This design was run with a modified .lib file in place of the original IHP SG13G2 PDK's. Gate delays, capacitances and power were changed (see the excerpt below), so these are not the results of the original IHP SG13G2. The PDK's .lef, .gds and wire RC files are unchanged.

`config.mk`:
```
export PLATFORM = ihp-sg13g2
export DESIGN_NAME = uart_rx_fifo
export DESIGN_NICKNAME = d
export VERILOG_FILES = /design/src/rtl/uart_pkg.sv /design/src/rtl/uart_rx_timeout.sv /design/src/rtl/uart_rx_fifo.sv
export SDC_FILE = /design/constraint.sdc
export NUM_CORES = 1
export LEC_CHECK = 0
export BUFFER_PORTS_ARGS = -buffer_cell sg13g2_buf_2
export CORE_ASPECT_RATIO = 0.75
export CORE_MARGIN = 18
export CORE_UTILIZATION = 30
export CTS_BUF_LIST = sg13g2_buf_4 sg13g2_buf_8
export DETAILED_ROUTE_END_ITERATION = 7
export LIB_FILES = /design/modified/sg13g2_stdcell_typ_1p20V_25C.lib
export SYNTH_ARGS = -nofsm -noshare
export SYNTH_HDL_FRONTEND = slang
export SYNTH_SLANG_ARGS = --single-unit
```
`constraint.sdc`:
```
create_clock -name CLK -period 3.4 [get_ports CLK]
set_input_delay 0.17 -clock CLK [delete_from_list [all_inputs] [get_ports CLK]]
set_output_delay 0.17 -clock CLK [all_outputs]
set_load 0.05 [all_outputs]
```
`src/rtl/uart_pkg.sv`:
```
// Shared UART receive-path definitions: trigger-level encodings, error bit
// positions inside the per-character error field, and default sizing.
// Pure declarations; no state, no latency, no flow control.
package uart_pkg;

  localparam int UART_DEPTH_DEF    = 16;
  localparam int UART_TO_CHARS_DEF = 4;

  // Bit positions within the {BI, FE, PE} error field
  localparam int ERR_BI = 2;
  localparam int ERR_FE = 1;
  localparam int ERR_PE = 0;

  typedef enum logic [1:0] {
    TL_1  = 2'b00,
    TL_4  = 2'b01,
    TL_8  = 2'b10,
    TL_14 = 2'b11
  } rx_tl_e;

  // Occupancy at which the receive trigger fires for a given RXFIFTL code
  function automatic int unsigned rx_trig_thresh(input logic [1:0] tl);
    int unsigned t;
    case (tl)
      TL_1:    t = 1;
      TL_4:    t = 4;
      TL_8:    t = 8;
      default: t = 14;
    endcase
    return t;
  endfunction

endpackage

```
`src/rtl/uart_rx_timeout.sv`:
```
// Saturating character-timeout counter: counts char_tick pulses while idle.
// Latency: expired rises on the edge of the TO_CHARS-th tick; drops the edge after restart.
// Backpressure: none; restart and inactivity force the count back to zero.
module uart_rx_timeout
  import uart_pkg::*;
#(
  parameter int TO_CHARS = UART_TO_CHARS_DEF
) (
  input  logic CLK,
  input  logic RST_N,
  input  logic restart,
  input  logic active,
  input  logic char_tick,
  output logic expired
);

  localparam int TW = $clog2(TO_CHARS + 1);
  localparam logic [TW-1:0] LIMIT = TW'(TO_CHARS);

  logic [TW-1:0] cnt_q, cnt_d;

  // Next count: cleared on any access or when nothing is waiting, saturates at LIMIT
  always_comb begin
    cnt_d = cnt_q;
    if (restart || !active) begin
      cnt_d = '0;
    end else if (char_tick && (cnt_q != LIMIT)) begin
      cnt_d = cnt_q + 1'b1;
    end
  end

  // Count register
  always_ff @(posedge CLK or negedge RST_N) begin
    if (!RST_N) begin
      cnt_q <= '0;
    end else begin
      cnt_q <= cnt_d;
    end
  end

  assign expired = (cnt_q == LIMIT);

endmodule

```
`src/rtl/uart_rx_fifo.sv`:
```
// 16550-style receive FIFO holding characters with their BI/FE/PE bits.
// Latency: first-word fall-through; a pushed character is visible one cycle after its push edge.
// Backpressure: none upstream; a push into a full FIFO without a pop is dropped and sets sticky overrun.
module uart_rx_fifo
  import uart_pkg::*;
#(
  parameter int DEPTH    = UART_DEPTH_DEF,
  parameter int DATA_W   = 8,
  parameter int ERR_W    = 3,
  parameter int TO_CHARS = UART_TO_CHARS_DEF
) (
  input  logic                     CLK,
  input  logic                     RST_N,
  input  logic                     FIFOEN,
  input  logic                     RXCLR,
  input  logic [1:0]               RXFIFTL,
  input  logic                     rx_wr_en,
  input  logic [DATA_W-1:0]        rx_wr_data,
  input  logic [ERR_W-1:0]         rx_wr_err,
  input  logic                     rx_rd_en,
  input  logic                     lsr_rd,
  input  logic                     char_tick,
  output logic [DATA_W-1:0]        rx_rd_data,
  output logic [ERR_W-1:0]         rx_rd_err,
  output logic [$clog2(DEPTH):0]   rx_count,
  output logic                     rx_empty,
  output logic                     rx_full,
  output logic                     rx_trigger,
  output logic                     rx_timeout,
  output logic                     rx_overrun,
  output logic                     rx_err_in_fifo
);

  localparam int AW = $clog2(DEPTH);
  localparam int CW = AW + 1;
  localparam logic [CW-1:0] CAP_FIFO = CW'(DEPTH);
  localparam logic [CW-1:0] CAP_HOLD = CW'(1);

  logic [ERR_W+DATA_W-1:0] mem_q [DEPTH];

  logic [AW-1:0]     rd_ptr_q, rd_ptr_d, wr_ptr_q, wr_ptr_d;
  logic [CW-1:0]     count_q, count_d, err_cnt_q, err_cnt_d;
  logic              overrun_q, overrun_d;
  logic              fifoen_q;

  logic [CW-1:0]     cap;
  logic              is_empty, is_full, clr;
  logic              do_pop, do_push, ovr_set;
  logic              head_err_nz, wr_err_nz, to_expired;
  logic [ERR_W-1:0]  head_err;
  logic [DATA_W-1:0] head_data;

  assign {head_err, head_data} = mem_q[rd_ptr_q];
  assign head_err_nz = (head_err != '0);
  assign wr_err_nz   = (rx_wr_err != '0);

  // Access decode; a mode change acts as an implicit clear that swallows push and pop
  always_comb begin
    cap      = FIFOEN ? CAP_FIFO : CAP_HOLD;
    is_empty = (count_q == '0);
    is_full  = (count_q == cap);
    clr      = RXCLR | (FIFOEN != fifoen_q);
    do_pop   = rx_rd_en & ~is_empty & ~clr;
    // Full still accepts when the head leaves in the same cycle
    do_push  = rx_wr_en & ~clr & (~is_full | do_pop);
    ovr_set  = rx_wr_en & ~clr & is_full & ~rx_rd_en;
  end

  // Pointer, occupancy, error-count and overrun next state
  always_comb begin
    rd_ptr_d  = rd_ptr_q;
    wr_ptr_d  = wr_ptr_q;
    count_d   = count_q;
    err_cnt_d = err_cnt_q;
    if (clr) begin
      rd_ptr_d  = '0;
      wr_ptr_d  = '0;
      count_d   = '0;
      err_cnt_d = '0;
    end else begin
      // Holding-register mode keeps both pointers parked at entry 0
      if (do_pop) begin
        rd_ptr_d = FIFOEN ? rd_ptr_q + 1'b1 : '0;
      end
      if (do_push) begin
        wr_ptr_d = FIFOEN ? wr_ptr_q + 1'b1 : '0;
      end
      count_d   = count_q + CW'(do_push) - CW'(do_pop);
      err_cnt_d = err_cnt_q + CW'(do_push & wr_err_nz) - CW'(do_pop & head_err_nz);
    end
    // A new overrun outranks the LSR read that would clear it
    overrun_d = ovr_set | (overrun_q & ~lsr_rd);
  end

  // Control state registers
  always_ff @(posedge CLK or negedge RST_N) begin
    if (!RST_N) begin
      rd_ptr_q  <= '0;
      wr_ptr_q  <= '0;
      count_q   <= '0;
      err_cnt_q <= '0;
      overrun_q <= 1'b0;
      fifoen_q  <= 1'b0;
    end else begin
      rd_ptr_q  <= rd_ptr_d;
      wr_ptr_q  <= wr_ptr_d;
      count_q   <= count_d;
      err_cnt_q <= err_cnt_d;
      overrun_q <= overrun_d;
      fifoen_q  <= FIFOEN;
    end
  end

  // Character storage; contents are only meaningful below count_q, so no reset
  always_ff @(posedge CLK) begin
    if (do_push) begin
      mem_q[wr_ptr_q] <= {rx_wr_err, rx_wr_data};
    end
  end

  uart_rx_timeout #(
    .TO_CHARS (TO_CHARS)
  ) u_timeout (
    .CLK       (CLK),
    .RST_N     (RST_N),
    .restart   (clr | rx_wr_en | rx_rd_en),
    .active    (~is_empty),
    .char_tick (char_tick),
    .expired   (to_expired)
  );

  assign rx_rd_data     = is_empty ? '0 : head_data;
  assign rx_rd_err      = is_empty ? '0 : head_err;
  assign rx_count       = count_q;
  assign rx_empty       = is_empty;
  assign rx_full        = is_full;
  assign rx_trigger     = FIFOEN ? (32'(count_q) >= rx_trig_thresh(RXFIFTL)) : ~is_empty;
  assign rx_timeout     = FIFOEN & ~is_empty & to_expired;
  assign rx_overrun     = overrun_q;
  assign rx_err_in_fifo = (err_cnt_q != '0) & FIFOEN;

endmodule

```
`ihp-sg13g2_excerpts/config.mk`:
```
# From ihp-sg13g2/config.mk (excerpt)
# A value set with ?= is a default, which the design's own settings replace.
export DONT_USE_CELLS += \
sg13g2_lgcp_1 \
sg13g2_sighold \
sg13g2_slgcp_1 \
sg13g2_dfrbp_2
export IO_PLACER_V ?= Metal2
export IO_PLACER_H ?= Metal3
export MIN_ROUTING_LAYER    ?= Metal2
export MAX_ROUTING_LAYER    ?= Metal5
```
`ihp-sg13g2_excerpts/tech.lef`:
```
# From ihp-sg13g2/lef/sg13g2_tech.lef (excerpt)
LAYER Metal1
  TYPE ROUTING ;
  DIRECTION HORIZONTAL ;
  PITCH 0.42 ;
  WIDTH 0.16 ;
END Metal1
LAYER Metal2
  TYPE ROUTING ;
  DIRECTION VERTICAL ;
  PITCH 0.48 ;
  WIDTH 0.20 ;
END Metal2
LAYER Metal3
  TYPE ROUTING ;
  DIRECTION HORIZONTAL ;
  PITCH 0.42 ;
  WIDTH 0.20 ;
END Metal3
LAYER Metal4
  TYPE ROUTING ;
  DIRECTION VERTICAL ;
  PITCH 0.48 ;
  WIDTH 0.20 ;
END Metal4
LAYER Metal5
  TYPE ROUTING ;
  DIRECTION HORIZONTAL ;
  PITCH 0.42 ;
  WIDTH 0.20 ;
END Metal5
# From ihp-sg13g2/lef/sg13g2_stdcell.lef (excerpt)
SITE CoreSite
  CLASS CORE ;
  SIZE 0.48 BY 3.78 ;
END CoreSite
```
`ihp-sg13g2_excerpts/setRC.tcl`:
```
# From ihp-sg13g2/setRC.tcl (excerpt)
# Resistance in kohm and capacitance in pF, per um of wire. Final timing uses extracted values instead.
set_layer_rc -layer Metal2 -resistance 2.53519E-03 -capacitance 1.69121E-04
set_layer_rc -layer Metal3 -resistance 1.54329E-03 -capacitance 1.82832E-04
set_layer_rc -layer Metal4 -resistance 6.31424E-04 -capacitance 1.66454E-04
set_layer_rc -layer Metal5 -resistance 6.84051E-04 -capacitance 8.57431E-05
set_wire_rc -signal -resistance 2.07259E-03 -capacitance 1.73072E-04
set_wire_rc -clock -resistance 2.48603E-03 -capacitance 1.44812E-04
```
`ihp-sg13g2_excerpts/modified/cells.lib`:
```
/* modified .lib (not the original values) */
/* An excerpt, not the whole library; the values are the modified ones that the flow read. Cells:
   for some kinds of gate, the type with the most total area after synthesis of the first run. It
   also covers part of the worst setup path after layout of the first run. Some of that path's arcs
   have their delay table, with only the index points near the path's slews and loads. Of an arc's
   conditions, only those that set its delay on the path are kept. Further tables are examples, with
   their first few index points only. Everything else is left out. */
/* /design/modified/sg13g2_stdcell_typ_1p20V_25C.lib (modified) */
library (sg13g2_stdcell_typ_1p20V_25C) {
  delay_model : table_lookup;
  capacitive_load_unit (1,pf);
  leakage_power_unit : "1pW";
  time_unit : "1ns";
  voltage_unit : "1V";
  nom_voltage : 1.2;
  power_lut_template (POWER_7x7ds1) {
    variable_1 : input_transition_time;
    variable_2 : total_output_net_capacitance;
  }
  lu_table_template (TIMING_DELAY_7x7ds1) {
    variable_1 : input_net_transition;
    variable_2 : total_output_net_capacitance;
  }
  power_lut_template (passive_POWER_7x1ds1) {
    variable_1 : input_transition_time;
  }
  cell (sg13g2_a21oi_1) {
    area : 9.072;
    cell_leakage_power : 127.069;
    pin (Y) {
      direction : "output";
      function : "!((A1*A2)+B1)";
      max_capacitance : 0.3;
      timing () {
        related_pin : "A1";
        timing_sense : negative_unate;
        timing_type : combinational;
        cell_rise (TIMING_DELAY_7x7ds1) {
          index_1 ("0.0186, 0.0966");
          index_2 ("0.001, 0.0234");
          values ( \
            "0.0398737, 0.151898", \
            "0.0617506, 0.179488" \
          );
        }
      }
    }
    pin (A1) {
      direction : "input";
      capacitance : 0.00247141;
    }
    pin (A2) {
      direction : "input";
      capacitance : 0.00250058;
    }
    pin (B1) {
      direction : "input";
      capacitance : 0.0023602;
    }
  }
  cell (sg13g2_and2_1) {
    area : 9.072;
    cell_leakage_power : 198.158;
    pin (X) {
      direction : "output";
      function : "(A*B)";
      max_capacitance : 0.3;
      timing () {
        related_pin : "B";
        timing_sense : positive_unate;
        timing_type : combinational;
        cell_fall (TIMING_DELAY_7x7ds1) {
          index_1 ("0.0186, 0.0966");
          index_2 ("0.001, 0.0234");
          values ( \
            "0.0614448, 0.117965", \
            "0.0973659, 0.155017" \
          );
        }
      }
    }
    pin (A) {
      direction : "input";
      capacitance : 0.00246628;
    }
    pin (B) {
      direction : "input";
      capacitance : 0.00246004;
    }
  }
  cell (sg13g2_buf_1) {
    area : 7.2576;
    cell_leakage_power : 145.618;
    pin (X) {
      direction : "output";
      function : "A";
      max_capacitance : 0.3;
      timing () {
        related_pin : "A";
        timing_sense : positive_unate;
        timing_type : combinational;
        cell_rise (TIMING_DELAY_7x7ds1) {
          index_1 ("0.0966, 0.174, 0.3294");
          index_2 ("0.0234, 0.039, 0.0648, 0.108");
          values ( \
            "0.158182, 0.204448, 0.280571, 0.408125", \
            "0.181026, 0.227204, 0.303456, 0.430839", \
            "0.214866, 0.260957, 0.336865, 0.464099" \
          );
        }
      }
      internal_power () {
        related_pin : "A";
        rise_power (POWER_7x7ds1) {
          index_1 ("0.0186, 0.0966");
          index_2 ("0.001, 0.0234");
          values ( \
            "0.00588585, 0.00630815", \
            "0.00560634, 0.00595248" \
          );
        }
      }
    }
    pin (A) {
      direction : "input";
      capacitance : 0.00183335;
    }
  }
  cell (sg13g2_buf_2) {
    area : 9.072;
    pin (X) {
      direction : "output";
      function : "A";
      max_capacitance : 0.6;
      timing () {
        related_pin : "A";
        timing_sense : positive_unate;
        timing_type : combinational;
        cell_fall (TIMING_DELAY_7x7ds1) {
          index_1 ("0.0186, 0.0966");
          index_2 ("0.001, 0.0468, 0.078, 0.1296");
          values ( \
            "0.0647106, 0.129922, 0.167168, 0.228096", \
            "0.103168, 0.169758, 0.207094, 0.267985" \
          );
        }
      }
    }
    pin (A) {
      direction : "input";
      capacitance : 0.0021216;
    }
  }
  cell (sg13g2_dfrbpq_1) {
    area : 48.9888;
    cell_leakage_power : 393.097;
    pin (Q) {
      direction : "output";
      function : "IQ";
      max_capacitance : 0.3;
      timing () {
        related_pin : "CLK";
        timing_sense : non_unate;
        timing_type : rising_edge;
        cell_rise (TIMING_DELAY_7x7ds1) {
          index_1 ("0.0186, 0.0966");
          index_2 ("0.0234, 0.039");
          values ( \
            "0.166167, 0.198654", \
            "0.194776, 0.227351" \
          );
        }
      }
    }
    pin (CLK) {
      direction : "input";
      capacitance : 0.0026035;
      internal_power () {
        rise_power (passive_POWER_7x1ds1) {
          index_1 ("0.0186, 0.0966");
          values ( \
            "0.00916884, 0.00884821" \
          );
        }
      }
    }
    pin (D) {
      direction : "input";
      capacitance : 0.00133444;
    }
    pin (RESET_B) {
      direction : "input";
      capacitance : 0.00478146;
    }
    ff (IQ,IQN) {
      clear : "RESET_B'";
      clocked_on : "CLK";
      next_state : "D";
    }
  }
  cell (sg13g2_inv_1) {
    area : 5.4432;
    cell_leakage_power : 69.3035;
    pin (Y) {
      direction : "output";
      function : "!(A)";
      max_capacitance : 0.3;
      timing () {
        related_pin : "A";
        timing_sense : negative_unate;
        timing_type : combinational;
        cell_rise (TIMING_DELAY_7x7ds1) {
          index_1 ("0.0186, 0.0966");
          index_2 ("0.001, 0.0234, 0.039");
          values ( \
            "0.0185082, 0.0764072, 0.115323", \
            "0.0358501, 0.114641, 0.155108" \
          );
        }
      }
    }
    pin (A) {
      direction : "input";
      capacitance : 0.00255203;
    }
  }
  cell (sg13g2_mux2_1) {
    area : 18.144;
    cell_leakage_power : 339.948;
    pin (X) {
      direction : "output";
      function : "(!S*A0)+(S*A1)";
      max_capacitance : 0.3;
      internal_power () {
        related_pin : "S";
        rise_power (POWER_7x7ds1) {
          index_1 ("0.0186, 0.0966, 0.174");
          index_2 ("0.001, 0.0234, 0.039");
          values ( \
            "0.00934907, 0.00974109, 0.00976942", \
            "0.00925499, 0.00962713, 0.00968728", \
            "0.00922286, 0.00952207, 0.00958552" \
          );
        }
      }
    }
    pin (A0) {
      direction : "input";
      capacitance : 0.00214102;
    }
    pin (A1) {
      direction : "input";
      capacitance : 0.00222115;
    }
    pin (S) {
      direction : "input";
      capacitance : 0.00388874;
    }
  }
  cell (sg13g2_mux4_1) {
    area : 38.1024;
    pin (X) {
      direction : "output";
      function : "(A0*(!S0*!S1))+(A1*(S0*!S1))+(A2*(!S0*S1))+(A3*(S0*S1))";
      max_capacitance : 0.3;
      timing () {
        related_pin : "A3";
        timing_sense : positive_unate;
        timing_type : combinational;
        cell_fall (TIMING_DELAY_7x7ds1) {
          index_1 ("0.0186, 0.0966");
          index_2 ("0.001, 0.0234");
          values ( \
            "0.145899, 0.214702", \
            "0.171894, 0.240577" \
          );
        }
      }
      timing () {
        related_pin : "S1";
        timing_sense : negative_unate;
        timing_type : combinational;
        when : "(A1 * !A3 * S0)";
        cell_fall (TIMING_DELAY_7x7ds1) {
          index_1 ("0.174, 0.3294");
          index_2 ("0.001, 0.0234, 0.039");
          values ( \
            "0.139135, 0.205563, 0.238784", \
            "0.164437, 0.23092, 0.264101" \
          );
        }
      }
    }
    pin (A0) {
      direction : "input";
      capacitance : 0.00214245;
    }
    pin (A1) {
      direction : "input";
      capacitance : 0.002125;
    }
    pin (A2) {
      direction : "input";
      capacitance : 0.00214141;
    }
    pin (A3) {
      direction : "input";
      capacitance : 0.00218896;
    }
    pin (S0) {
      direction : "input";
      capacitance : 0.00635156;
    }
    pin (S1) {
      direction : "input";
      capacitance : 0.0038639;
    }
  }
  cell (sg13g2_nand2_1) {
    area : 7.2576;
    cell_leakage_power : 87.7452;
    pin (Y) {
      direction : "output";
      function : "!(A*B)";
      max_capacitance : 0.3;
      timing () {
        related_pin : "A";
        timing_sense : negative_unate;
        timing_type : combinational;
        cell_rise (TIMING_DELAY_7x7ds1) {
          index_1 ("0.0186, 0.0966");
          index_2 ("0.001, 0.0234, 0.039");
          values ( \
            "0.01772, 0.067751, 0.101475", \
            "0.0340904, 0.10102, 0.135947" \
          );
        }
      }
    }
    pin (A) {
      direction : "input";
      capacitance : 0.00285707;
    }
    pin (B) {
      direction : "input";
      capacitance : 0.00294834;
    }
  }
  cell (sg13g2_nor2_1) {
    area : 7.2576;
    cell_leakage_power : 100.337;
    pin (Y) {
      direction : "output";
      function : "!(A+B)";
      max_capacitance : 0.3;
      timing () {
        related_pin : "A";
        timing_sense : negative_unate;
        timing_type : combinational;
        cell_rise (TIMING_DELAY_7x7ds1) {
          index_1 ("0.0186, 0.0966, 0.174");
          index_2 ("0.001, 0.0234");
          values ( \
            "0.030622, 0.126229", \
            "0.0478957, 0.148949", \
            "0.0572816, 0.168773" \
          );
        }
      }
    }
    pin (A) {
      direction : "input";
      capacitance : 0.00285824;
    }
    pin (B) {
      direction : "input";
      capacitance : 0.00274392;
    }
  }
  cell (sg13g2_o21ai_1) {
    area : 9.072;
    cell_leakage_power : 178.562;
    pin (Y) {
      direction : "output";
      function : "!((A1+A2)*B1)";
      max_capacitance : 0.3;
      timing () {
        related_pin : "A1";
        timing_sense : negative_unate;
        timing_type : combinational;
        cell_rise (TIMING_DELAY_7x7ds1) {
          index_1 ("0.0186, 0.0966");
          index_2 ("0.001, 0.0234, 0.039");
          values ( \
            "0.0528048, 0.176665, 0.261477", \
            "0.0753252, 0.202265, 0.287301" \
          );
        }
      }
    }
    pin (A1) {
      direction : "input";
      capacitance : 0.00296696;
    }
    pin (A2) {
      direction : "input";
      capacitance : 0.00293973;
    }
    pin (B1) {
      direction : "input";
      capacitance : 0.00282447;
    }
  }
  cell (sg13g2_or4_1) {
    area : 14.5152;
    cell_leakage_power : 151.413;
    pin (X) {
      direction : "output";
      function : "(A+B+C+D)";
      max_capacitance : 0.3;
      timing () {
        related_pin : "A";
        timing_sense : positive_unate;
        timing_type : combinational;
        cell_rise (TIMING_DELAY_7x7ds1) {
          index_1 ("0.0186, 0.0966");
          index_2 ("0.001, 0.0234, 0.039");
          values ( \
            "0.068901, 0.139935, 0.185004", \
            "0.112843, 0.18372, 0.228804" \
          );
        }
      }
    }
    pin (A) {
      direction : "input";
      capacitance : 0.00258785;
    }
    pin (B) {
      direction : "input";
      capacitance : 0.00249715;
    }
    pin (C) {
      direction : "input";
      capacitance : 0.00246439;
    }
    pin (D) {
      direction : "input";
      capacitance : 0.00238229;
    }
  }
  cell (sg13g2_tiehi) {
    area : 7.2576;
    cell_leakage_power : 42.9689;
    pin (L_HI) {
      direction : "output";
      function : "1";
    }
  }
  cell (sg13g2_xnor2_1) {
    area : 14.5152;
    cell_leakage_power : 200.61;
    pin (Y) {
      direction : "output";
      function : "!(A^B)";
      max_capacitance : 0.3;
      timing () {
        related_pin : "A";
        timing_sense : non_unate;
        timing_type : combinational;
        cell_rise (TIMING_DELAY_7x7ds1) {
          index_1 ("0.0186, 0.0966");
          index_2 ("0.001, 0.0234, 0.039");
          values ( \
            "0.0658193, 0.225562, 0.33438", \
            "0.0991447, 0.264485, 0.373744" \
          );
        }
      }
    }
    pin (A) {
      direction : "input";
      capacitance : 0.00416012;
    }
    pin (B) {
      direction : "input";
      capacitance : 0.00376535;
    }
  }
}
```
(results with the modified .lib)
Word-level counts from Yosys, hierarchy flattened
Memories as Yosys holds them, arrays and structs flattened. Index checks and enable logic that the tools add are counted.

Equality and inequality tests: 6. Mux-type cells: 17. Shift operators: 0. Reduce and logical (&&, ||, !) cells: 10. Order comparisons: 1. Multiply operators: 0. Bitwise gates (word level): 22. Divide/modulo/power cells: 0. Add/sub/neg operators: 7.

Operators with widths (count): 5-bit by 32-bit greater-or-equal comparator with 1-bit output (1); 4-bit two-way mux (6); 5-bit two-way mux (3); 1-bit AND (12); 4-bit case mux with 3 select lines (1); 5-bit by 1-bit adder with 5-bit output (2); 5-bit by 1-bit subtractor with 5-bit output (2); 3-bit two-way mux (3); 4-bit by 1-bit adder with 4-bit output (second input constant) (2); 8-bit two-way mux (1); 2-bit nonzero test (3); 3-bit nonzero test (2); 5-bit equality test (1); 5-bit zero test (1); 1-bit NOT (5); 1-bit OR (5); 5-bit nonzero test (1); 3-bit by 1-bit adder with 3-bit output (second input constant) (1); 3-bit equality test (second input constant) (1); 1-bit two-way mux (3); 3-bit inequality test (second input constant) (1); 2-bit by 1-bit equality test with 1-bit output (second input constant) (1); 2-bit equality test (second input constant) (1); 2-bit zero test (1); other kinds (3) (3).

Memories: 1. Flip-flop bits (word level): 23. Bits in latches: 0. Memory bits (writable): 176. Bits of input ports: 21. Memory bits (read-only): 0.

Memories: mem_q (depth 16, bits a word 11, read ports 1, clocked after Yosys merged registers in 0, write ports 1, RTL line uart_rx_fifo.sv:39) `logic [ERR_W+DATA_W-1:0] mem_q [DEPTH];`.

Depth between registers and ports, before layout
Gate-level depths: netlist of the first run.

Depth after elaboration: 10. Depth in mapped cells: 10. Mapped depth without buffers: 6.

Cells and area by module
A second synthesis of the first run with hierarchy kept.

Cells, all modules: 697. Area, all modules: 17746.3 um2.

Modules (own cells, without submodules): uart_rx_fifo (instances 1, cells an instance 682, area an instance 17483.2 um2); uart_rx_timeout (instances 1, cells an instance 15, area an instance 263.1 um2).

Worst setup path before layout of the first run
No wires, ideal clock.

Path type: register to output. Start point: register rd_ptr_q[0]. End point: output rx_rd_data[0]. Setup slack: 2.051 ns. Arrival time: 1.179 ns. Stages on the path, launching flop included: 7. Buffers on the path: 3. Path through: dfrbpq_1 -> buf_8 -> buf_2 -> buf_2 -> mux4_1 -> mux4_1 -> and2_1.

Word-level cells in the longest chain between the ends: 2.

RTL lines: start: declaration (RTL line uart_rx_fifo.sv:41) `logic [AW-1:0] rd_ptr_q, rd_ptr_d, wr_ptr_q, wr_ptr_d;`; start signal: assignment (RTL line uart_rx_fifo.sv:105) `rd_ptr_q <= rd_ptr_d;`; memory 16 x 11 bit; 8-bit two-way mux (RTL line uart_rx_fifo.sv:132) `assign rx_rd_data = is_empty ? '0 : head_data;`; end: declaration (RTL line uart_rx_fifo.sv:23) `output logic [DATA_W-1:0] rx_rd_data,`.

No other way between the ends.

Worst setup path after layout of the first run
Start point: register rd_ptr_q[1]. End point: output rx_rd_data[3].

Same word-level chain as after synthesis.

Use of the excerpt's cells after synthesis of the first run
Cells by type: dfrbpq_1 (count 199, total area 9748.8 um2); mux2_1 (count 180, total area 3265.9 um2); mux4_1 (count 55, total area 2095.6 um2); buf_1 (count 44, total area 319.3 um2); and2_1 (count 21, total area 190.5 um2); nand2_1 (count 24, total area 174.2 um2); nor2_1 (count 20, total area 145.2 um2); or4_1 (count 6, total area 87.1 um2); a21oi_1 (count 9, total area 81.6 um2); buf_2 (count 9, total area 81.6 um2); o21ai_1 (count 9, total area 81.6 um2); xnor2_1 (count 4, total area 58.1 um2); inv_1 (count 8, total area 43.5 um2); tiehi (count 1, total area 7.3 um2); types not in the excerpt (20) (count 109, total area 1440.5 um2); total (count 698, total area 17820.9 um2).

Slew, load and delay along the final worst setup path of the first run
Loads are pin plus wire capacitance. Wire resistance can move a delay away from a plain table lookup.

Path type: register to output. Launch clock arrival: 0.3114 ns.

Arc by arc: dfrbpq_1 (arc CLK->Q, transitions rise->rise, input wire delay 0.0000 ns, input transition 0.0315 ns, fanout 7, load 0.0359 pF, arc delay 0.1967 ns, arrival at the output 0.5081 ns); buf_1 (arc A->X, transitions rise->rise, input wire delay 0.0001 ns, input transition 0.1132 ns, fanout 6, load 0.0551 pF, arc delay 0.2558 ns, arrival at the output 0.7640 ns); buf_1 (arc A->X, transitions rise->rise, input wire delay 0.0004 ns, input transition 0.2425 ns, fanout 8, load 0.0663 pF, arc delay 0.3219 ns, arrival at the output 1.0863 ns); buf_1 (arc A->X, transitions rise->rise, input wire delay 0.0011 ns, input transition 0.2905 ns, fanout 8, load 0.0557 pF, arc delay 0.3012 ns, arrival at the output 1.3885 ns); mux4_1 (arc S1->X, transitions rise->fall, input wire delay 0.0011 ns, input transition 0.2456 ns, fanout 1, load 0.0109 pF, arc delay 0.1801 ns, arrival at the output 1.5698 ns); mux4_1 (arc A3->X, transitions fall->fall, input wire delay 0.0002 ns, input transition 0.0553 ns, fanout 1, load 0.0046 pF, arc delay 0.1692 ns, arrival at the output 1.7391 ns); and2_1 (arc B->X, transitions fall->fall, input wire delay 0.0000 ns, input transition 0.0391 ns, fanout 1, load 0.0069 pF, arc delay 0.0859 ns, arrival at the output 1.8251 ns); buf_2 (arc A->X, transitions fall->fall, input wire delay 0.0001 ns, input transition 0.0355 ns, fanout 1, load 0.0538 pF, arc delay 0.1460 ns, arrival at the output 1.9712 ns).

Arrival time: 1.9724 ns. Data required time: 3.2300 ns. Setup slack: 1.2576 ns.

(results with the modified .lib)
==> results.ini, run 1 <==
[placed_design]
place_hpwl_mm=22.78
place_ws_ps=1460
io_buffers=42
gp_congestion=0.4533

[cts]
cts.sink_count=199
cts_root_buf=buf_8
postCtsSetupRepairBufs=0
insertion_delay_ps=310
cts_resized=0
ctsHoldBuffers=1
clk_pin_slew_ps=30
cts_tree=built
cts_buffers=49
clockBufferDepth=3
cts_max_level=5

[layout]
area_growth_pct=13.63
final_nets=975
diodes=0
drive_gt1_share_pct=10.11

[detailed_routing]
routed-wl-metal4_um=220
avgRoutedWirePerCell_um=32.80
drt_wl_total_mm=31.45
viasPerCell=6.116
wl_metal2_mm=16.68
drc_errors=0
detail-route-antenna-nets=0
dr.pass1.iters=4
num_vias=5865
drt-initial-drc-count=241
dr_wl_metal3_mm=14.55

[worst_setup_path]
critPathMaxFanout=8
cp.required_ps=3230
cp-end-kind=output pin
max_stage_delay_ps=320
start_kind=flop
critPathSlowestCell=buf_1
crit_type=flop to output pin
arrival_ps=1970
critPathMostFrequentCell=buf_1
crit_chain=buf_1 > buf_1 > buf_1 > mux4_1 > mux4_1 > and2_1 > buf_2

[sta]
finalHoldViolations=0
finalCritPeriodShare_pct=63.01
clock_skew_ps=6.546
rsz0062_at_grt=false
timing.hold.ws_ps=33.77
worst_pin_slew_ps=682.3
setup_violations=0
slew_violations=0
drv_fanout=1
period_minus_slack_ps=2142
maxSlewHeadroom_pct=72.79
finalSetupTns_ps=0
fin_ws_ps=1258
fmax_mhz=466.8

[logic_synthesis]
synthMuxAreaShare_pct=30.09
synth_top_area_cell=dfrbpq_1
mappedNetlistArea_mm2=0.01782
netlist_instances=698
synth.top_cell.area_share_pct=54.70
ys_ff_latch=199
synth_compound_area_share_pct=1.700
ys_seq_area_share_pct=54.70
synthTopCellsByArea=dfrbpq_1 (55%), mux2_1 (18%), mux4_1 (12%)
synth_simple_gate_area_share_pct=7.463
syn_area_per_cell_um2=25.53
synthXorXnorAreaFrac_pct=0.5702
synth_comb_area_leader=multiplexers
yosys_warnings=1
synth_cell_types=34

[pwr]
peakVddDrop_v=0.002600
powerDensity_mw_per_mm2=234.7
p_leak_nw=1930

[run_status]
outcome=finished with violations
violations=max-fanout violations

[floorplanning]
die_h_um=247.1
fp.dieW_um=317.4
taps=0
die-area_mm2=0.07843
start_util_pct=30.53
row_count=55
io_pins=43
fp.coreArea_mm2=0.05838

[global_route]
grt_pass1_vias=6458
grt_usage_pct=5.312
antenna_found_initial=0
grt_pass1_wl_mm=47.91
grt-ovfl-total=0
grt_max_degree=17

[min_path]
hold_class=primary input to flop

[flow_run]
cap_viol_max_count=0

## registers in the layout (all words and copies together), names as in the netlist
name and count:
fifoen_q 1, rx_overrun 1, u_timeout.cnt_q 3, wr_ptr_q 4
err_cnt_q 5, rd_ptr_q 4, mem_q 176, rx_count 5
## cells in the final DEF, fill, tap and decap left out, types with 4 or more instances in the layout
master	instances
a21o_1	5
a21oi_1	9
and2_1	21
buf_1	68
buf_2	42
buf_8	49
dfrbpq_1	199
inv_1	15
mux2_1	180
mux4_1	55
nand2_1	24
nand2b_1	6
nand3_1	8
nand4_1	11
nor2_1	20
nor2b_1	4
nor3_1	8
nor4_1	10
o21ai_1	9
or3_1	4
or4_1	6
tiehi	176
xnor2_1	4
## cell type report
type,instances,area [um^2]
timing repair buffer,111,890.9
tie,176,1277
clock inverter,7,38.10
multi-input combinational,409,7096
clock buffer,49,1156
fill,3616,38130
inverter,8,43.55
sequential,199,9749
## worst max-delay path: cells and delay by family (launching register included)
family,cells,cell delay (ps)
buffers and inverters,4,1030
flip-flops,1,200
multiplexers,2,350
AND/OR/NAND/NOR,1,90
## metrics by stage
step,instances,instance area [um^2],util (%),power [mW]
after floorplan,873,19090,-,3.003
after global placement,902,19040,32.62,3.078
after detailed placement,902,19040,32.62,3.081
after CTS,959,20250,34.69,4.780
after global routing,959,20250,34.69,4.903
final,959,20250,34.69,4.754
## final timing paths
kind	from	end	slack (ps)	depth (start not counted)
min in group asynchronous	RST_N	rx_overrun	70	1
hold / removal	rx_wr_data[3]	mem_q[10][3]	30	2
setup reg to reg	rd_ptr_q[1]	err_cnt_q[3]	1480	8
max in group asynchronous	RST_N	rd_ptr_q[3]	2900	3
hold reg to reg	mem_q[14][8]	mem_q[14][8]	240	1
setup / recovery	rd_ptr_q[1]	rx_rd_data[3]	1260	7
## kinds of logic after synthesis
kind of cell | Yosys count
flip-flops | 199
other | 1
buffers and inverters | 89
AND/OR/NAND/NOR | 138
XOR/XNOR | 7
multiplexers | 235
AO/OA/AOI/OAI | 29
## synth_stat cells (all sizes together)
cell / count
nand4: 11
nand3b: 2
xor2: 3
tiehi: 1
nand2: 24
nor3: 10
a22oi: 3
nor2b: 4
nor4: 12
inv: 8
o21ai: 9
and2: 21
and3: 3
xnor2: 4
or3: 4
mux2: 180
nand2b: 6
and4: 2
or4: 6
nand3: 8
a221oi: 3
mux4: 55
nor2: 22
buf: 81
or2: 3
a21oi: 9
a21o: 5
dfrbpq: 199
## where the power goes
part | internal, mW | switching [mW]
combinational | 0.155 | 0.158
clock | 1.09 | 0.604
sequential | 2.72 | 0.0271
## per-layer routing
| metal | part of all wire (%) | up-vias | track usage (%) |
|---|---|---|---|
| Metal5 | 0 | - | 0 |
| Metal4 | 0.70 | 0 | 0 |
| Metal3 | 46 | 57 | 9.039 |
| Metal2 | 53 | 2715 | 12.56 |
| Metal1 | - | 3093 | - |
(Power assumes the default switching activity.)
==> run 2, diff against run 1 <==
- clock period: 3.4 -> 2.1 ns (I/O delays scaled with it)
(results with the modified .lib)
==> results.ini, run 2 (synthesized netlist as in run 1, its figures left out) <==
[cts]
cts_buffers=49
cts.sink_count=199
clk_pin_slew_ps=40
cts_root_buf=buf_8
cts_resized=0
clockBufferDepth=3
insertion_delay_ps=320
cts_max_level=5
cts_tree=built

[sta]
maxSlewHeadroom_pct=84.53
slew_violations=0
drv_fanout=1
rsz0062_at_grt=false
period_minus_slack_ps=1914
fmax_mhz=522.4
finalSetupTns_ps=0
worst_pin_slew_ps=388.0
finalCritPeriodShare_pct=91.15
clock_skew_ps=9.532
timing.hold.ws_ps=44.58
setup_violations=0
finalHoldViolations=0

[layout]
final_common_cell=dfrbpq_1
diodes=0
fill_cells=3591
final_nets=995
final-seq-area_mm2=0.009749
fin_util_pct=35.18
area_growth_pct=15.25
final_cell_mix=dfrbpq_1 (199), mux2_1 (180), tiehi (176)
multi_input_area_mm2=0.007096
drive_gt1_share_pct=10.83
regMostFlops=mem_q
largest_reg_flops=176

[placed_design]
place_hpwl_mm=23.49
io_buffers=42
gp_congestion=0.4548

[global_route]
grt_pass1_wl_mm=49.00
antenna_found_initial=0
grt_pass1_vias=6499
grt_usage_pct=5.485
grt-ovfl-total=0
grt_max_degree=17

[worst_setup_path]
max_stage_delay_ps=250
critPathSlowestCell=buf_1
cp-end-kind=output pin
critPathMostFrequentCell=buf_1
worstSetupStartpoint=rd_ptr_q[1]
arrival_ps=1810
critPathTopFamily=buffers and inverters
r2r_start=rx_count[2]
crit_type=flop to output pin
critPathMaxFanout=8
start_kind=flop
cp.required_ps=2000
crit_chain=buf_1 > buf_1 > buf_1 > mux4_1 > mux4_1 > and2_1 > buf_2
critPathBufInv=4

[detailed_routing]
viasPerCell=6.067
drc_errors=0
detail-route-antenna-nets=0
drt-initial-drc-count=183
num_vias=5940
dr.pass1.iters=4
drt_wl_total_mm=32.45
avgRoutedWirePerCell_um=33.15

[flow_run]
cap_viol_max_count=0

[min_path]
worstHoldStart=RXCLR
hold_class=primary input to flop

[run_status]
violations=max-fanout violations
outcome=finished with violations

[pwr]
powerDensity_mw_per_mm2=375.9
peakVddDrop_v=0.002940
p_leak_nw=1924

[floorplanning]
fp.coreArea_mm2=0.05838
fp.dieW_um=317.4
die_h_um=247.1
io_pins=43
row_count=55
die-area_mm2=0.07843
start_util_pct=30.53
taps=0

==> run 2: changes by cell type in the layout (fill, tap and decap cells not counted) <==
cell and change:
buf_1 -3, buf_2 +9, dlygate4sd3_1 +14
==> run 2: path summary, 6_finish.rpt <==
path                                           end  cells past startpoint  slack [ps]
max in group asynchronous              rd_ptr_q[2]                      4        1210
worst max register to register  u_timeout.cnt_q[0]                      7         480
min in group asynchronous              rx_count[1]                      2         380
worst max-delay path                 rx_rd_data[1]                      7         190
worst min-delay path                    rx_overrun                      3          40
worst min register to register         mem_q[9][3]                      1         240
==> run 2: layout make-up <==
cell class / instances / area share (%)
tie cells: 176 / 6.219
multi-input cells: 409 / 34.55
repair buffers: 131 / 5.742
clock inverters: 7 / 0.1855
flip-flops and latches: 199 / 47.46
clock buffers: 49 / 5.627
inverters: 8 / 0.2120
==> run 2: worst reg2reg max path, delay by kind of cell, from the launching register on <==
kind,cells,stage delay (ps)
buffers and inverters,3,780
DFF,1,200
and+or+nand+nor,4,570
==> run 2: power by group <==
group,total (mW),switching (mW),internal (mW)
Sequential,4.44,0.0439,4.40
Clock,2.76,0.992,1.76
Combinational,0.520,0.255,0.265
==> run 2: metrics by stage <==
stage	area (um^2)	power, mW	worst slack [ps]	std cells
after floorplan	19090	4.862	758.4	873
after global placement	19100	4.984	464.5	908
after detailed placement	19100	4.987	471.3	908
after CTS	20520	7.769	123.4	978
after global routing	20540	7.975	16.56	979
final	20540	7.721	185.9	979
==> run 2: layer usage <==
| layer | routed length [um] | global-route usage [%] | up-vias | part of all wire [%] |
|---|---|---|---|---|
| Metal1 | - | - | 3142 | - |
| Metal2 | 15750 | 12.14 | 2719 | 49 |
| Metal3 | 16090 | 9.985 | 79 | 50 |
| Metal4 | 619 | 0 | 0 | 1.9 |
| Metal5 | 0 | 0 | - | 0 |
==> run 2: what timing repair did <==
item / in CTS / in global routing
hold buffers: 14 / 1
hold endpoints to repair: 39 / 4
setup buffers: 0 / 0
endpoints found under the setup margin: 0 / 0
==> run 3, diff against run 2 <==
- SYNTH_HIERARCHICAL: default -> 1
(results with the modified .lib)
==> results.ini, run 3 <==
[pwr]
peakVddDrop_v=0.006081
clockPowerShare_pct=36.0
p_switching_mw=1.294
swShare_pct=16.83
seq_power_share_pct=57.4
p_int_mw=6.392
p_leak_nw=1922
p_comb_share_pct=6.6
powerDensity_mw_per_mm2=375.6

[min_path]
worstHoldEndpoint=fifoen_q
worstHoldStart=FIFOEN
hold_depth=2
hold_class=primary input to flop

[floorplanning]
row_count=55
die_h_um=246.6
io_pins=43
fp.coreArea_mm2=0.05828
fp.dieW_um=316.8
taps=0
start_util_pct=30.45
die-area_mm2=0.07815

[logic_synthesis]
synth_common_cells=dfrbpq_1 (199), mux2_1 (183), mux4_1 (53)
yosysMostFrequentCell=dfrbpq_1
synth_top_area_cell=dfrbpq_1
mappedNetlistArea_mm2=0.01775
netlist_instances=697
yosys_warnings=4
synth_simple_gate_area_share_pct=6.779
ys_seq_area_share_pct=54.93
ys_ff_latch=199
syn_area_per_cell_um2=25.46
synthTopCellsByArea=dfrbpq_1 (55%), mux2_1 (19%), mux4_1 (11%)
synth.top_cell.area_share_pct=54.93
synth_compound_area_share_pct=1.889
synthXorXnorAreaFrac_pct=0.8179
synthMuxAreaShare_pct=30.09
synth_comb_area_leader=multiplexers
ys.flop_type=dfrbpq_1
synth_cell_types=33

[global_route]
grt_usage_pct=5.336
grt-ovfl-total=0
grt_pass1_wl_mm=47.68
grt_max_degree=17
grt_pass1_vias=6416
antenna_found_initial=0

[cts]
insertion_delay_ps=320
cts.sink_count=199
cts_root_buf=buf_8
cts_max_level=5
cts_buffers=49
clockBufferDepth=3
cts_tree=built
clk_pin_slew_ps=30

[worst_setup_path]
crit_type=flop to output pin
arrival_ps=1800
ff2ff_path_depth=9
regToRegSetupSlack_ps=380
cp-end-kind=output pin
start_kind=flop
critPathMaxFanout=8
cp.required_ps=2000
r2r_start=rx_count[2]
r2r-end=mem_q[6][2]

[layout]
regMostFlops=mem_q
largest_reg_flops=176
fill_cells=3581
diodes=0
final_common_cell=dfrbpq_1
final_nets=999
final-seq-area_mm2=0.009749
drive_gt1_share_pct=11.29
final_cell_mix=dfrbpq_1 (199), mux2_1 (183), tiehi (176)
design_area_mm2=0.02047
multi_input_area_mm2=0.007024
area_growth_pct=15.35

[run_status]
violations=max-fanout violations
outcome=finished with violations

[placed_design]
gp_congestion=0.4492
place_area_mm2=0.01904
place_hpwl_mm=23.91
io_buffers=42

[sta]
setup_violations=0
period_minus_slack_ps=1904
slew_violations=0
clock_skew_ps=6.127
finalSetupTns_ps=0
finalHoldViolations=0
fmax_mhz=525.2
worst_pin_slew_ps=489.2
drv_fanout=1
rsz0062_at_grt=false
finalCritPeriodShare_pct=90.68
maxSlewHeadroom_pct=80.49

[detailed_routing]
routed-wl-metal4_um=362
wl_metal2_mm=15.62
dr.pass1.iters=5
drc_errors=0
dr_wl_metal3_mm=15.59
drt-initial-drc-count=228
viasPerCell=5.995
detail-route-antenna-nets=0
num_vias=5893
avgRoutedWirePerCell_um=32.12
drt_wl_total_mm=31.57

[flow_run]
cap_viol_max_count=0

-- run 3: cell types whose count changed after synthesis, moves of 4 or more --
cell,change
nor2b_1,+12
or4_1,-5
nand3_1,+7
nand4_1,-9
buf_8,+4
and2_1,-13
xor2_1,+5
nor4_1,-6
buf_4,-5
nor2_1,+9
a22oi_1,+7
-- run 3: layout make-up --
class / instances / area share, %
clock buffers: 49 / 5.646
clock inverters: 7 / 0.1861
inverters: 8 / 0.2127
multi-input cells: 412 / 34.31
flip-flops and latches: 199 / 47.62
tie cells: 176 / 6.240
repair buffers: 132 / 5.779
-- run 3: cells by family (layout without fill, tap and decap cells) --
logic type / Yosys count / in the layout
other cells: 1 / 176
compound gates: 33 / 33
simple gates: 133 / 133
xor+xnor: 10 / 10
mux: 236 / 236
flops: 199 / 199
buf+inv: 85 / 196
-- run 3: what timing repair did --
item	CTS	global route
setup buffers	0	0
setup endpoints to repair	0	5
resized for setup	0	4
hold endpoints to repair	29	0
hold buffers	14	0
-- run 3: power by group through the flow --
stage / registers [mW] / logic, mW / clock network [mW]
detailed placement: 4.46 / 0.495 / 0
CTS: 4.41 / 0.515 / 2.81
global route: 4.42 / 0.559 / 2.96
global placement: 4.45 / 0.495 / 0
floorplan: 4.44 / 0.376 / 0
finish: 4.41 / 0.508 / 2.77
-- run 3: routing by layer --
metal	part of all wire [%]	vias to the layer above	GRT usage, %
Metal3	49	79	9.675
Metal1	-	3110	-
Metal2	49	2704	11.81
Metal5	0	-	0
Metal4	1.1	0	0.04939
-- run 3: how the worst max path moves through the flow --
stage	from	end	slack, ps	depth (start not counted)
2_1_floorplan	rx_count[1]	mem_q[14][9]	780	12
3_3_place_gp	FIFOEN	mem_q[6][2]	370	10
3_5_place_dp	FIFOEN	mem_q[6][2]	310	10
4_1_cts	rd_ptr_q[1]	rx_rd_data[4]	60	7
5_1_grt	rd_ptr_q[1]	rx_rd_data[6]	50	7
6_report	rd_ptr_q[1]	rx_rd_data[6]	200	7
-- run 3: through the flow --
step                      std cells  hold slack (ps)  utilization [%]  setup slack, ps  power, mW
final                           983            40.33            35.12            195.8      7.688
after global routing            983            18.24            35.12            45.85      7.943
after CTS                       983            22.79            35.11            64.42      7.736
after detailed placement        913            212.8            32.67            313.9      4.952
after global placement          913            208.8            32.67            370.4      4.949
after floorplan                 872            129.2                -            776.6      4.818
-- run 3: worst max-delay path, stage by stage, from the launching register on --
cell      delay (ps)
dfrbpq_1         260
buf_1            230
buf_1            240
buf_2            200
mux4_1           100
mux4_1           160
nor2b_1          110
buf_2            180
